## src/rtl/host_display_mode_pipe.sv

```systemverilog
// Host display-mode handshake with frame-aligned grayscale apply and a delay-matched video pipeline.
// Define HOST_DISPLAY_MODE_BT601_EN for BT.601 luma weights (needs PIPE_STAGES >= 2).
module host_display_mode_pipe #(
    parameter logic        SUPPORTS_GRAYSCALE = 1'b0,
    parameter int unsigned COLOR_W            = 8,
    parameter int unsigned PIPE_STAGES        = 2
) (
    input  logic                 clk,
    input  logic                 reset,
    input  logic                 notify_valid,
    input  logic                 notify_grayscale,
    output logic                 notify_done,
    output logic                 notify_affirm_grayscale,
    input  logic                 in_vs,
    input  logic                 in_hs,
    input  logic                 in_de,
    input  logic [3*COLOR_W-1:0] in_rgb,
    output logic                 out_vs,
    output logic                 out_hs,
    output logic                 out_de,
    output logic [3*COLOR_W-1:0] out_rgb,
    output logic                 grayscale_active
);
    localparam int unsigned RGB_W = 3 * COLOR_W;
`ifdef HOST_DISPLAY_MODE_BT601_EN
    localparam int unsigned CONV_STAGE = 1;
`else
    localparam int unsigned CONV_STAGE = 0;
`endif

    logic pending_gs;
    logic vs_prev;
    logic done_q;
    logic gs_active_q;

    always_ff @(posedge clk) begin
        if (reset) begin
            pending_gs  <= 1'b0;
            vs_prev     <= 1'b0;
            done_q      <= 1'b0;
            gs_active_q <= 1'b0;
        end else begin
            done_q  <= notify_valid;
            vs_prev <= in_vs;
            if (notify_valid)
                pending_gs <= notify_grayscale & SUPPORTS_GRAYSCALE;
            // Non-blocking read of pending_gs: a request arriving on the vs edge waits a frame.
            if (in_vs && !vs_prev)
                gs_active_q <= pending_gs;
        end
    end

    assign notify_done             = done_q;
    assign notify_affirm_grayscale = pending_gs;
    assign grayscale_active        = gs_active_q;

    logic             vs_pipe  [PIPE_STAGES];
    logic             hs_pipe  [PIPE_STAGES];
    logic             de_pipe  [PIPE_STAGES];
    logic [RGB_W-1:0] rgb_pipe [PIPE_STAGES];
    logic [RGB_W-1:0] stage0_rgb;
    logic [RGB_W-1:0] conv_rgb;

    if (SUPPORTS_GRAYSCALE) begin : g_gs
        logic [COLOR_W-1:0] in_r, in_g, in_b, luma;
        assign {in_r, in_g, in_b} = in_rgb;
`ifdef HOST_DISPLAY_MODE_BT601_EN
        localparam int unsigned PROD_W = COLOR_W + 8;
        if (PIPE_STAGES < 2) begin : g_bad_depth
            $error("HOST_DISPLAY_MODE_BT601_EN requires PIPE_STAGES >= 2");
        end
        logic [PROD_W-1:0] p_r, p_g, p_b, sum;
        logic              mode_s1;
        // Stage 1 holds products and the mode sampled with the pixel; stage 2 sums and selects.
        always_ff @(posedge clk) begin
            if (reset) begin
                p_r     <= '0;
                p_g     <= '0;
                p_b     <= '0;
                mode_s1 <= 1'b0;
            end else begin
                p_r     <= PROD_W'(in_r) * PROD_W'(77);
                p_g     <= PROD_W'(in_g) * PROD_W'(150);
                p_b     <= PROD_W'(in_b) * PROD_W'(29);
                mode_s1 <= gs_active_q;
            end
        end
        assign sum        = p_r + p_g + p_b;
        assign luma       = COLOR_W'(sum >> 8);
        assign conv_rgb   = mode_s1 ? {luma, luma, luma} : rgb_pipe[0];
        assign stage0_rgb = in_rgb;
`else
        logic [COLOR_W+1:0] sum;
        assign sum        = ({2'b00, in_r} << 1) + {2'b00, in_g} + {2'b00, in_b};
        assign luma       = COLOR_W'(sum >> 2);
        assign conv_rgb   = gs_active_q ? {luma, luma, luma} : in_rgb;
        assign stage0_rgb = conv_rgb;
`endif
    end else begin : g_no_gs
`ifdef HOST_DISPLAY_MODE_BT601_EN
        assign conv_rgb = rgb_pipe[0];
`else
        assign conv_rgb = in_rgb;
`endif
        assign stage0_rgb = in_rgb;
    end

    always_ff @(posedge clk) begin
        if (reset) begin
            for (int unsigned i = 0; i < PIPE_STAGES; i++) begin
                vs_pipe[i]  <= 1'b0;
                hs_pipe[i]  <= 1'b0;
                de_pipe[i]  <= 1'b0;
                rgb_pipe[i] <= '0;
            end
        end else begin
            vs_pipe[0]  <= in_vs;
            hs_pipe[0]  <= in_hs;
            de_pipe[0]  <= in_de;
            rgb_pipe[0] <= stage0_rgb;
            for (int unsigned i = 1; i < PIPE_STAGES; i++) begin
                vs_pipe[i]  <= vs_pipe[i-1];
                hs_pipe[i]  <= hs_pipe[i-1];
                de_pipe[i]  <= de_pipe[i-1];
                rgb_pipe[i] <= (i == CONV_STAGE) ? conv_rgb : rgb_pipe[i-1];
            end
        end
    end

    assign out_vs  = vs_pipe[PIPE_STAGES-1];
    assign out_hs  = hs_pipe[PIPE_STAGES-1];
    assign out_de  = de_pipe[PIPE_STAGES-1];
    assign out_rgb = rgb_pipe[PIPE_STAGES-1];
endmodule

```

## config.mk

```make
export PLATFORM = ihp-sg13g2
export DESIGN_NAME = host_display_mode_pipe
export DESIGN_NICKNAME = d
export VERILOG_FILES = /design/src/rtl/host_display_mode_pipe.sv
export SDC_FILE = /design/constraint.sdc
export NUM_CORES = 1
export LEC_CHECK = 0
export ABC_AREA = 1
export BUFFER_PORTS_ARGS = -buffer_cell sg13g2_buf_4
export CAP_MARGIN = 0
export CORE_ASPECT_RATIO = 0.75
export CORE_MARGIN = 18
export CORE_UTILIZATION = 40
export CTS_CLUSTER_DIAMETER = 200
export DETAILED_ROUTE_END_ITERATION = 7
export PLACE_DENSITY = 0.64
export SYNTH_ARGS = -nofsm -noshare
export SYNTH_HDL_FRONTEND = slang
export SYNTH_SLANG_ARGS = --single-unit
```

## constraint.sdc

```tcl
create_clock -name clk -period 0.8 [get_ports clk]
set_input_delay 0.2 -clock clk [delete_from_list [all_inputs] [get_ports clk]]
set_output_delay 0.2 -clock clk [all_outputs]
set_load 0.05 [all_outputs]
```

==> results of run 1 <==
==> layout by cell type (no fill, tap or decap), drive strengths merged <==
cell type and instances:
tiehi 55, nor2 55, inv 56, dfrbpq 55, buf 77, tielo 2
==> cell families after synthesis <==
family                 Yosys count
other                            2
DFF                             55
buffers and inverters           87
and+or+nand+nor                 55
==> flip-flops by register name, indices dropped and copies added, names as in the netlist <==
name and flops:
de_pipe 2, hs_pipe 2, notify_done 1, rgb_pipe 48, vs_pipe 2
==> metal layers <==
layer | GRT usage [%] | vias up | share of wire (%)
Metal1 | - | 710 | -
Metal2 | 9.42 | 356 | 60
Metal3 | 5.80 | 4 | 40
Metal4 | 0 | 0 | 0.41
Metal5 | 0 | - | 0
==> report_power, final <==
| group | total, W | switching, W | internal (W) |
|---|---|---|---|
| clock | 0.000950 | 0.000532 | 0.000418 |
| combinational | 0.000401 | 0.000229 | 0.000172 |
| sequential | 0.00385 | 0.0000189 | 0.00383 |
| total | 0.00520 | 0.000779 | 0.00442 |
==> per-stage QoR <==
| stage | hold slack, ns | worst slack, ns |
|---|---|---|
| after floorplan | 0.236 | 0.258 |
| after global placement | 0.239 | 0.0913 |
| after detailed placement | 0.241 | 0.0835 |
| after CTS | 0.0894 | 0.0371 |
| after global routing | 0.0665 | 0.00217 |
| final | 0.104 | 0.0630 |
==> worst min-delay path, cell delays in order <==
cell and delay [ns]:
buf_4 0.06, inv_1 0.03, nor2_1 0.03
==> worst paths after layout <==
kind / startpoint / endpoint / slack [ns]
hold / removal: notify_valid / notify_done / 0.10
setup reg to reg: de_pipe[0][0] / de_pipe[0][1] / 0.42
hold reg to reg: rgb_pipe[0][23] / rgb_pipe[0][47] / 0.25
setup / recovery: rgb_pipe[0][31] / out_rgb[7] / 0.06
==> cell type report <==
cell class              count  area [µm²]
fillers                   536        4550
flip-flops and latches     55        2690
repair buffers             68         949
multi-input cells          55         581
tie cells                  57         414
inverters                  55         299
clock buffers               9         131
clock inverters             1        5.44
==> timing repair <==
| action | 4_1_cts | 5_1_grt |
|---|---|---|
| gates resized for setup | 0 | 1 |
| setup buffers | 0 | 0 |
| setup endpoints to repair | 0 | 1 |
==> summary.txt, run 1 <==
Finish
  – Cell area after layout: 0.00507 mm²
  – Finished Core Util: 52.7%
  – Area Overhead vs Synth: 25.3%
  – Final Non-Filler Cells: 300
  – Share of cells above drive strength 1: 40.0%
  – Antenna diode count: 0
  – Final nets: 332

STA
  – Hold Fails Final Rpt: 0
  – Pins over their fanout limit: 0
  – Fmax: 1360 MHz
  – Fin. max-slew vios: 0
  – RSZ-0062 raised after global routing: false
  – Crit share post-route: 92.1%
  – Worst-Margin Slew: 0.193 ns
  – Final Critical Period: 0.737 ns
  – Slew HR: 92.3%
  – Setup_tns: 0 ns
  – Setup violations, final: 0
  – Skew final: 0.00368 ns

Synth
  – Most frequent cells after synthesis: 55 x dfrbpq_1, 55 x inv_1, 50 x nor2_2
  – Seq/Total Area, Yosys: 66.5%
  – Avg Synthesized Cell Area: 20.4 µm²
  – Distinct cells, synth: 8
  – Share of the synthesized area in the top cell type: 66.5%
  – Dominant cells by area after synthesis: dfrbpq_1 67%, nor2_2 13%, inv_1 7.4%
  – Area leader, netlist: dfrbpq_1
  – #FFs+latches synth: 55
  – Most used DFF post-synth: dfrbpq_1
  – Post-Synthesis Cell Area: 0.00405 mm²
  – Compound-gate portion of the synthesized area: 0%
  – Multiplexer area fraction after synthesis: 0%
  – Largest family of logic cells by synthesized area: buffers and inverters
  – Synth Warn #: 1
  – Xor and xnor area share after synthesis: 0%
  – Post-Synthesis Cells: 199
  – Post-synthesis simple-gate area fraction: 14.3%

Placed design
  – Placed instance area: 0.00493 mm²
  – Placed insts: 290
  – Placer Congestion: 0.489
  – Input/output buffers: 57
  – HPWL Detailed: 3670 µm

Critical path
  – Crit. End Element: output pin
  – Crit Path Category: reg2out
  – Worst setup SP type: flip-flop
  – Crit-path max cell delay: 0.19 ns
  – Crit-path cells: buf_4
  – Crit Path Max Fanout: 1
  – Reg2reg path depth: 2
  – Critical Path AT: 0.54 ns
  – Critical-path top delay cell: dfrbpq_1
  – CP Buf/Inv Count: 1
  – Critical Path RT: 0.60 ns
  – Cell count along the critical path: 1
  – CP delay by family, top: flip-flops

Global routing
  – Number of global-route vias before repair: 1,127
  – First-pass GRT wire length: 7320 µm
  – Initial antenna violation count: 0
  – Grt total ovfl: 0
  – Largest net degree at the start of global routing: 9
  – Tot GR Track Use: 3.69%

Floorplanning
  – Die extent in x: 152 µm
  – TAP cells: 0
  – Die area: 0.0187 mm²
  – Row count: 22
  – Core Region: 0.00962 mm²
  – IO Pins: 61
  – Die H: 123 µm
  – Initial Util: 42.1%

Power
  – Static leakage: 316 nW
  – P per Cell Area: 1030 mW/mm²
  – Max VDD drop: 0.00762 V
  – Pwr Total: 0.00520 W

Routing
  – DRT Metal2 WL: 2760 µm
  – DR DRC count: 0
  – Drt wl/cell: 15.4 µm
  – Vias: 1,070
  – Pre-antenna DRT Iters: 4
  – Metal3 routed WL: 1830 µm
  – Total wire length: 4610 µm
  – Metal4 routed WL: 19 µm
  – Routed Antenna Nets: 0
  – Vias per cell: 3.57
  – 1st-iter DRT viols: 14

CTS
  – H-tree depth: 3
  – Hold_buf cts: 0
  – Worst-path clk slew: 0.05 ns
  – Worst skew pair latency: 0.23 ns
  – CTS sink cnt: 55
  – Clock Tree Root: buf_4
  – TritonCTS clock tree: built
  – Max Root-Sink Buffers: 2
  – CTS buffer count: 9

Hold path
  – Hold Path Depth: 3
  – Min-delay worst type: in2reg

Job
  – Max Cap Viol: 0

Outcome
  – Outcome: finished clean
No activity file was read; power rests on OpenSTA's default activity.
==> run 2, diff against run 1 <==
==> constraint.sdc (replaced) <==
create_clock -name clk -period 0.9 [get_ports clk]
set_input_delay 0.225 -clock clk [delete_from_list [all_inputs] [get_ports clk]]
set_output_delay 0.225 -clock clk [all_outputs]
set_load 0.05 [all_outputs]
==> run 2 against run 1 <==
Non-clock buffer count is 3 higher. First-iteration DRC count is 57% higher. Flip-flop and latch count stayed put. Utilization hardly changed. Register-to-register slack better by 0.11 ns. Sequential power is 11% lower. Wire length is 2.1% higher. Die area stayed put. Highest routed layer is now Metal3. Largest cell class unchanged. Critical path type unchanged. Via count is 0.28% higher. Worst hold slack better by 0.030 ns.
==> summary.txt, run 2 (synthesized netlist as in run 1, its figures left out) <==
Outcome
  – Outcome: finished clean

Critical path
  – RR Endpoint: rgb_pipe[0][40]
  – Flop-to-flop setup slack: 0.53 ns
  – Critical Path Start: rgb_pipe[0][29]
  – Crit. End Element: output pin
  – CP delay by family, top: flip-flops
  – RR Startpoint: rgb_pipe[0][16]
  – Critical-path top delay cell: dfrbpq_1
  – CP Buf/Inv Count: 1
  – Worst setup SP type: flip-flop
  – Crit Path Max Fanout: 1
  – Crit Path Category: reg2out
  – Critical Path RT: 0.67 ns
  – Cell count along the critical path: 1
  – Critical Path AT: 0.55 ns
  – Crit-path cells: buf_4
  – Reg2reg path depth: 2
  – Crit-path max cell delay: 0.19 ns

Routing
  – Total wire length: 4710 µm
  – Routed Antenna Nets: 0
  – Drt wl/cell: 15.5 µm
  – Pre-antenna DRT Iters: 3
  – Vias per cell: 3.54
  – Vias: 1,073
  – 1st-iter DRT viols: 22
  – DR DRC count: 0

STA
  – Setup_tns: 0 ns
  – Slew HR: 90.8%
  – Hold Fails Final Rpt: 0
  – Fmax: 1300 MHz
  – Crit share post-route: 85.8%
  – Skew final: 0.00419 ns
  – RSZ-0062 raised after global routing: false
  – Pins over their fanout limit: 0
  – Setup violations, final: 0
  – Fin. max-slew vios: 0
  – Final Critical Period: 0.772 ns
  – Worst-Margin Slew: 0.230 ns

Global routing
  – Tot GR Track Use: 3.80%
  – First-pass GRT wire length: 7440 µm
  – Number of global-route vias before repair: 1,156
  – Initial antenna violation count: 0
  – Grt total ovfl: 0
  – Largest net degree at the start of global routing: 9

Power
  – Seq pwr share: 74.0%
  – Internal power: 0.00393 W
  – Switching share of total power: 15.1%
  – Comb pwr share: 7.7%
  – Psw: 0.000698 W
  – P per Cell Area: 911 mW/mm²
  – Clk network pwr share: 18.4%
  – Static leakage: 313 nW
  – Max VDD drop: 0.00933 V

Hold path
  – Hold Path Sink: rgb_pipe[0][2]
  – Hold Path Depth: 3
  – Hold Startpoint: in_rgb[2]
  – Min-delay worst type: in2reg

Finish
  – Storage element area: 0.00269 mm²
  – Share of cells above drive strength 1: 38.9%
  – FILL cells: 544
  – Final nets: 335
  – Commonest non-fill, non-tap cell in the layout: buf_4
  – Max reg flops: 48
  – Finished Core Util: 52.8%
  – Most frequent cells in the layout: 67 x buf_4, 56 x inv_1, 55 x dfrbpq_1, 55 x tiehi, 50 x nor2_2
  – Footprint of the multi-input gates: 581 µm²
  – Antenna diode count: 0
  – Most flop-heavy register: rgb_pipe
  – Area Overhead vs Synth: 25.4%

Floorplanning
  – Core Region: 0.00962 mm²
  – IO Pins: 61
  – TAP cells: 0
  – Initial Util: 42.1%
  – Row count: 22
  – Die area: 0.0187 mm²
  – Die extent in x: 152 µm
  – Die H: 123 µm

Job
  – Max Cap Viol: 0

CTS
  – H-tree depth: 3
  – # resized after CTS: 0
  – TritonCTS clock tree: built
  – Worst-path clk slew: 0.05 ns
  – Post-CTS Setup Inserts: 0
  – CTS buffer count: 9
  – Clock Tree Root: buf_4
  – Worst skew pair latency: 0.23 ns
  – CTS sink cnt: 55
  – Hold_buf cts: 0
  – Max Root-Sink Buffers: 2

Placed design
  – Input/output buffers: 57
  – HPWL Detailed: 3750 µm
  – Placer Congestion: 0.489
run 2: routing by layer:
layer   part of all wire, %  global-route usage, %  up-vias  routed length (µm)
Metal1                    -                      -      718                   -
Metal2                   60                   9.59      355                2820
Metal3                   40                   6.04        0                1890
Metal4                    0                      0        0                   0
Metal5                    0                      0        -                   0
run 2: area by class of cell:
type                    instances  share of cell area [%]
clock buffers                   9                    2.57
clock inverters                 1                   0.107
inverters                      55                    5.90
multi-input cells              55                    11.4
flip-flops and latches         55                    53.1
tie cells                      57                    8.15
repair buffers                 71                    18.8
run 2: power by group through the flow:
stage | combinational [W] | sequential (W) | clock (W)
after global placement | 0.000355 | 0.00346 | 0
after detailed placement | 0.000358 | 0.00346 | 0
after floorplan | 0.000261 | 0.00347 | 0
after CTS | 0.000359 | 0.00342 | 0.000896
after global routing | 0.000388 | 0.00342 | 0.000982
final | 0.000356 | 0.00342 | 0.000849
run 2: worst max-delay path by stage:
| stage | end | slack (ns) |
|---|---|---|
| 2_1_floorplan | out_rgb[0] | 0.33 |
| 3_3_place_gp | rgb_pipe[0][40] | 0.12 |
| 3_5_place_dp | rgb_pipe[0][36] | 0.12 |
| 4_1_cts | out_rgb[22] | 0.10 |
| 5_1_grt | out_rgb[22] | 0.07 |
| 6_report | out_rgb[5] | 0.13 |
run 2: metrics by stage:
step	setup slack [ns]	cell area, µm²	hold WS (ns)	cells	power, W
global route	0.0692	5080	0.102	303	0.00479
floorplan	0.333	4450	0.236	254	0.00373
CTS	0.103	5080	0.117	303	0.00467
global placement	0.124	4940	0.239	293	0.00382
detailed placement	0.116	4940	0.242	293	0.00382
finish	0.128	5080	0.133	303	0.00463
==> run 3, diff against run 2 <==
--- a/config.mk
+++ b/config.mk
@@ -6,10 +6,11 @@
 export NUM_CORES = 1
 export LEC_CHECK = 0
 export ABC_AREA = 1
+export ABC_CLOCK_PERIOD_IN_PS = 900
 export BUFFER_PORTS_ARGS = -buffer_cell sg13g2_buf_4
 export CAP_MARGIN = 0
 export CORE_ASPECT_RATIO = 0.75
-export CORE_MARGIN = 18
+export CORE_MARGIN = 22
 export CORE_UTILIZATION = 40
 export CTS_CLUSTER_DIAMETER = 200
 export DETAILED_ROUTE_END_ITERATION = 7
==> run 3 against run 2 <==
Register-to-register slack barely moved. Cell area about the same. Count of clock-buffer cells in the layout stayed put. Power decreased by 0.34%. Fmax increased by 0.96%. Sequential power barely moved.
==> summary.txt, run 3 (synthesized netlist as in run 1, its figures left out) <==
Outcome
  – Outcome: finished clean

Critical path
  – Crit-path max cell delay: 0.19 ns
  – CP delay by family, top: flip-flops
  – Critical-path top delay cell: dfrbpq_1
  – Flop-to-flop setup slack: 0.52 ns
  – Crit Path Category: reg2out
  – Reg2reg path depth: 2
  – Critical Path AT: 0.54 ns
  – Crit-path cells: buf_4
  – Worst setup SP type: flip-flop
  – CP Buf/Inv Count: 1
  – RR Startpoint: rgb_pipe[0][18]
  – RR Endpoint: rgb_pipe[0][42]
  – Crit. End Element: output pin
  – Critical Path RT: 0.67 ns
  – Crit Path Max Fanout: 1

Global routing
  – Number of global-route vias before repair: 1,203
  – Tot GR Track Use: 3.71%
  – GR Layer Usage Metal3: 5.62%
  – Most used routing layer: Metal2
  – Grt total ovfl: 0
  – Metal2 Use GR: 9.72%
  – Largest net degree at the start of global routing: 9
  – Routing usage on Metal4: 0%
  – First-pass GRT wire length: 8130 µm
  – Initial antenna violation count: 0

Routing
  – Vias: 1,045
  – 1st-iter DRT viols: 38
  – Pre-antenna DRT Iters: 4
  – Routed Antenna Nets: 0
  – Drt wl/cell: 16.7 µm
  – Vias per cell: 3.46
  – Total wire length: 5040 µm
  – DR DRC count: 0

Power
  – P per Cell Area: 909 mW/mm²
  – Static leakage: 317 nW
  – Max VDD drop: 0.00638 V

Finish
  – Most frequent cells in the layout: 67 x buf_4, 56 x inv_1, 55 x dfrbpq_1, 55 x tiehi, 50 x nor2_2
  – Share of cells above drive strength 1: 40.1%
  – Final nets: 334
  – Antenna diode count: 0
  – Max reg flops: 48
  – Commonest non-fill, non-tap cell in the layout: buf_4
  – Most flop-heavy register: rgb_pipe
  – FILL cells: 530
  – Area Overhead vs Synth: 25.3%

Hold path
  – Hold Path Sink: notify_done
  – Min-delay worst type: in2reg
  – Hold Path Depth: 3
  – Hold Startpoint: notify_valid

Floorplanning
  – TAP cells: 0
  – Die extent in x: 160 µm
  – Row count: 22
  – Die H: 131 µm
  – Initial Util: 42.1%
  – Core Region: 0.00962 mm²
  – Die area: 0.0210 mm²
  – IO Pins: 61

STA
  – Hold Fails Final Rpt: 0
  – Slew HR: 93.3%
  – Setup violations, final: 0
  – Fmax: 1310 MHz
  – Pins over their fanout limit: 0
  – Final Critical Period: 0.765 ns
  – Worst-Margin Slew: 0.167 ns
  – Fin. max-slew vios: 0
  – Final worst slack: 0.135 ns
  – Skew final: 0.00302 ns
  – Setup_tns: 0 ns
  – RSZ-0062 raised after global routing: false
  – Crit share post-route: 85.0%

CTS
  – CTS sink cnt: 55
  – Worst-path clk slew: 0.05 ns
  – Post-CTS Setup Inserts: 0
  – Hold_buf cts: 0
  – Clock Tree Root: buf_4
  – CTS buffer count: 9
  – Worst skew pair latency: 0.23 ns
  – # resized after CTS: 0
  – H-tree depth: 3
  – TritonCTS clock tree: built
  – Max Root-Sink Buffers: 2

Job
  – Max Cap Viol: 0

Placed design
  – HPWL Detailed: 4130 µm
  – Placer Congestion: 0.510
  – Input/output buffers: 57
  – Pre-CTS setup slack: 0.141 ns
==> run 3: changes by cell type in the layout (fill, tap and decap cells not counted) <==
| cell | before | now |
|---|---|---|
| buf_1 | 12 | 8 |
| buf_2 | 0 | 3 |
==> run 3: tightest hold or removal path: cells and delay by family <==
family                 cells  cell delay, ns
buffers and inverters      2            0.09
and+or+nand+nor            1            0.03
==> run 3: layout make-up <==
cell class | instances | area [µm²] | area share, %
Clock buffer | 9 | 131 | 2.57
Clock inverter | 1 | 5.44 | 0.107
Inverter | 55 | 299 | 5.90
Multi-Input combinational cell | 55 | 581 | 11.4
Sequential cell | 55 | 2690 | 53.1
Tie cell | 57 | 414 | 8.15
Timing Repair Buffer | 70 | 951 | 18.7
==> run 3: metrics by stage <==
stage | instance area [µm²] | util (%) | hold slack, ns | std cells | total power, W
6_report | 5070 | 52.8 | 0.137 | 302 | 0.00461
5_1_grt | 5070 | 52.8 | 0.103 | 302 | 0.00478
3_3_place_gp | 4940 | 51.3 | 0.239 | 292 | 0.00382
4_1_cts | 5070 | 52.8 | 0.118 | 302 | 0.00467
3_5_place_dp | 4940 | 51.3 | 0.240 | 292 | 0.00383
2_1_floorplan | 4450 | - | 0.236 | 254 | 0.00373
==> run 3: worst max path at each step <==
stage / from / end / slack, ns / cells after the start
global route: rgb_pipe[0][42] / out_rgb[18] / 0.07 / 1
finish: rgb_pipe[0][42] / out_rgb[18] / 0.14 / 1
global placement: reset / rgb_pipe[0][37] / 0.15 / 4
detailed placement: reset / rgb_pipe[0][37] / 0.14 / 4
CTS: rgb_pipe[0][42] / out_rgb[18] / 0.10 / 1
floorplan: rgb_pipe[0][24] / out_rgb[0] / 0.33 / 1
==> run 3: layer usage <==
metal / vias to the layer above / wire [µm]
Metal5: - / 0
Metal4: 0 / 0
Metal3: 0 / 2020
Metal2: 332 / 3010
Metal1: 713 / -
==> run 3: where the power goes <==
part / switching [W] / total, W / internal [W]
Sequential: 0.0000163 / 0.00342 / 0.00341
Clock: 0.000458 / 0.000829 / 0.000371
Combinational: 0.000207 / 0.000359 / 0.000152
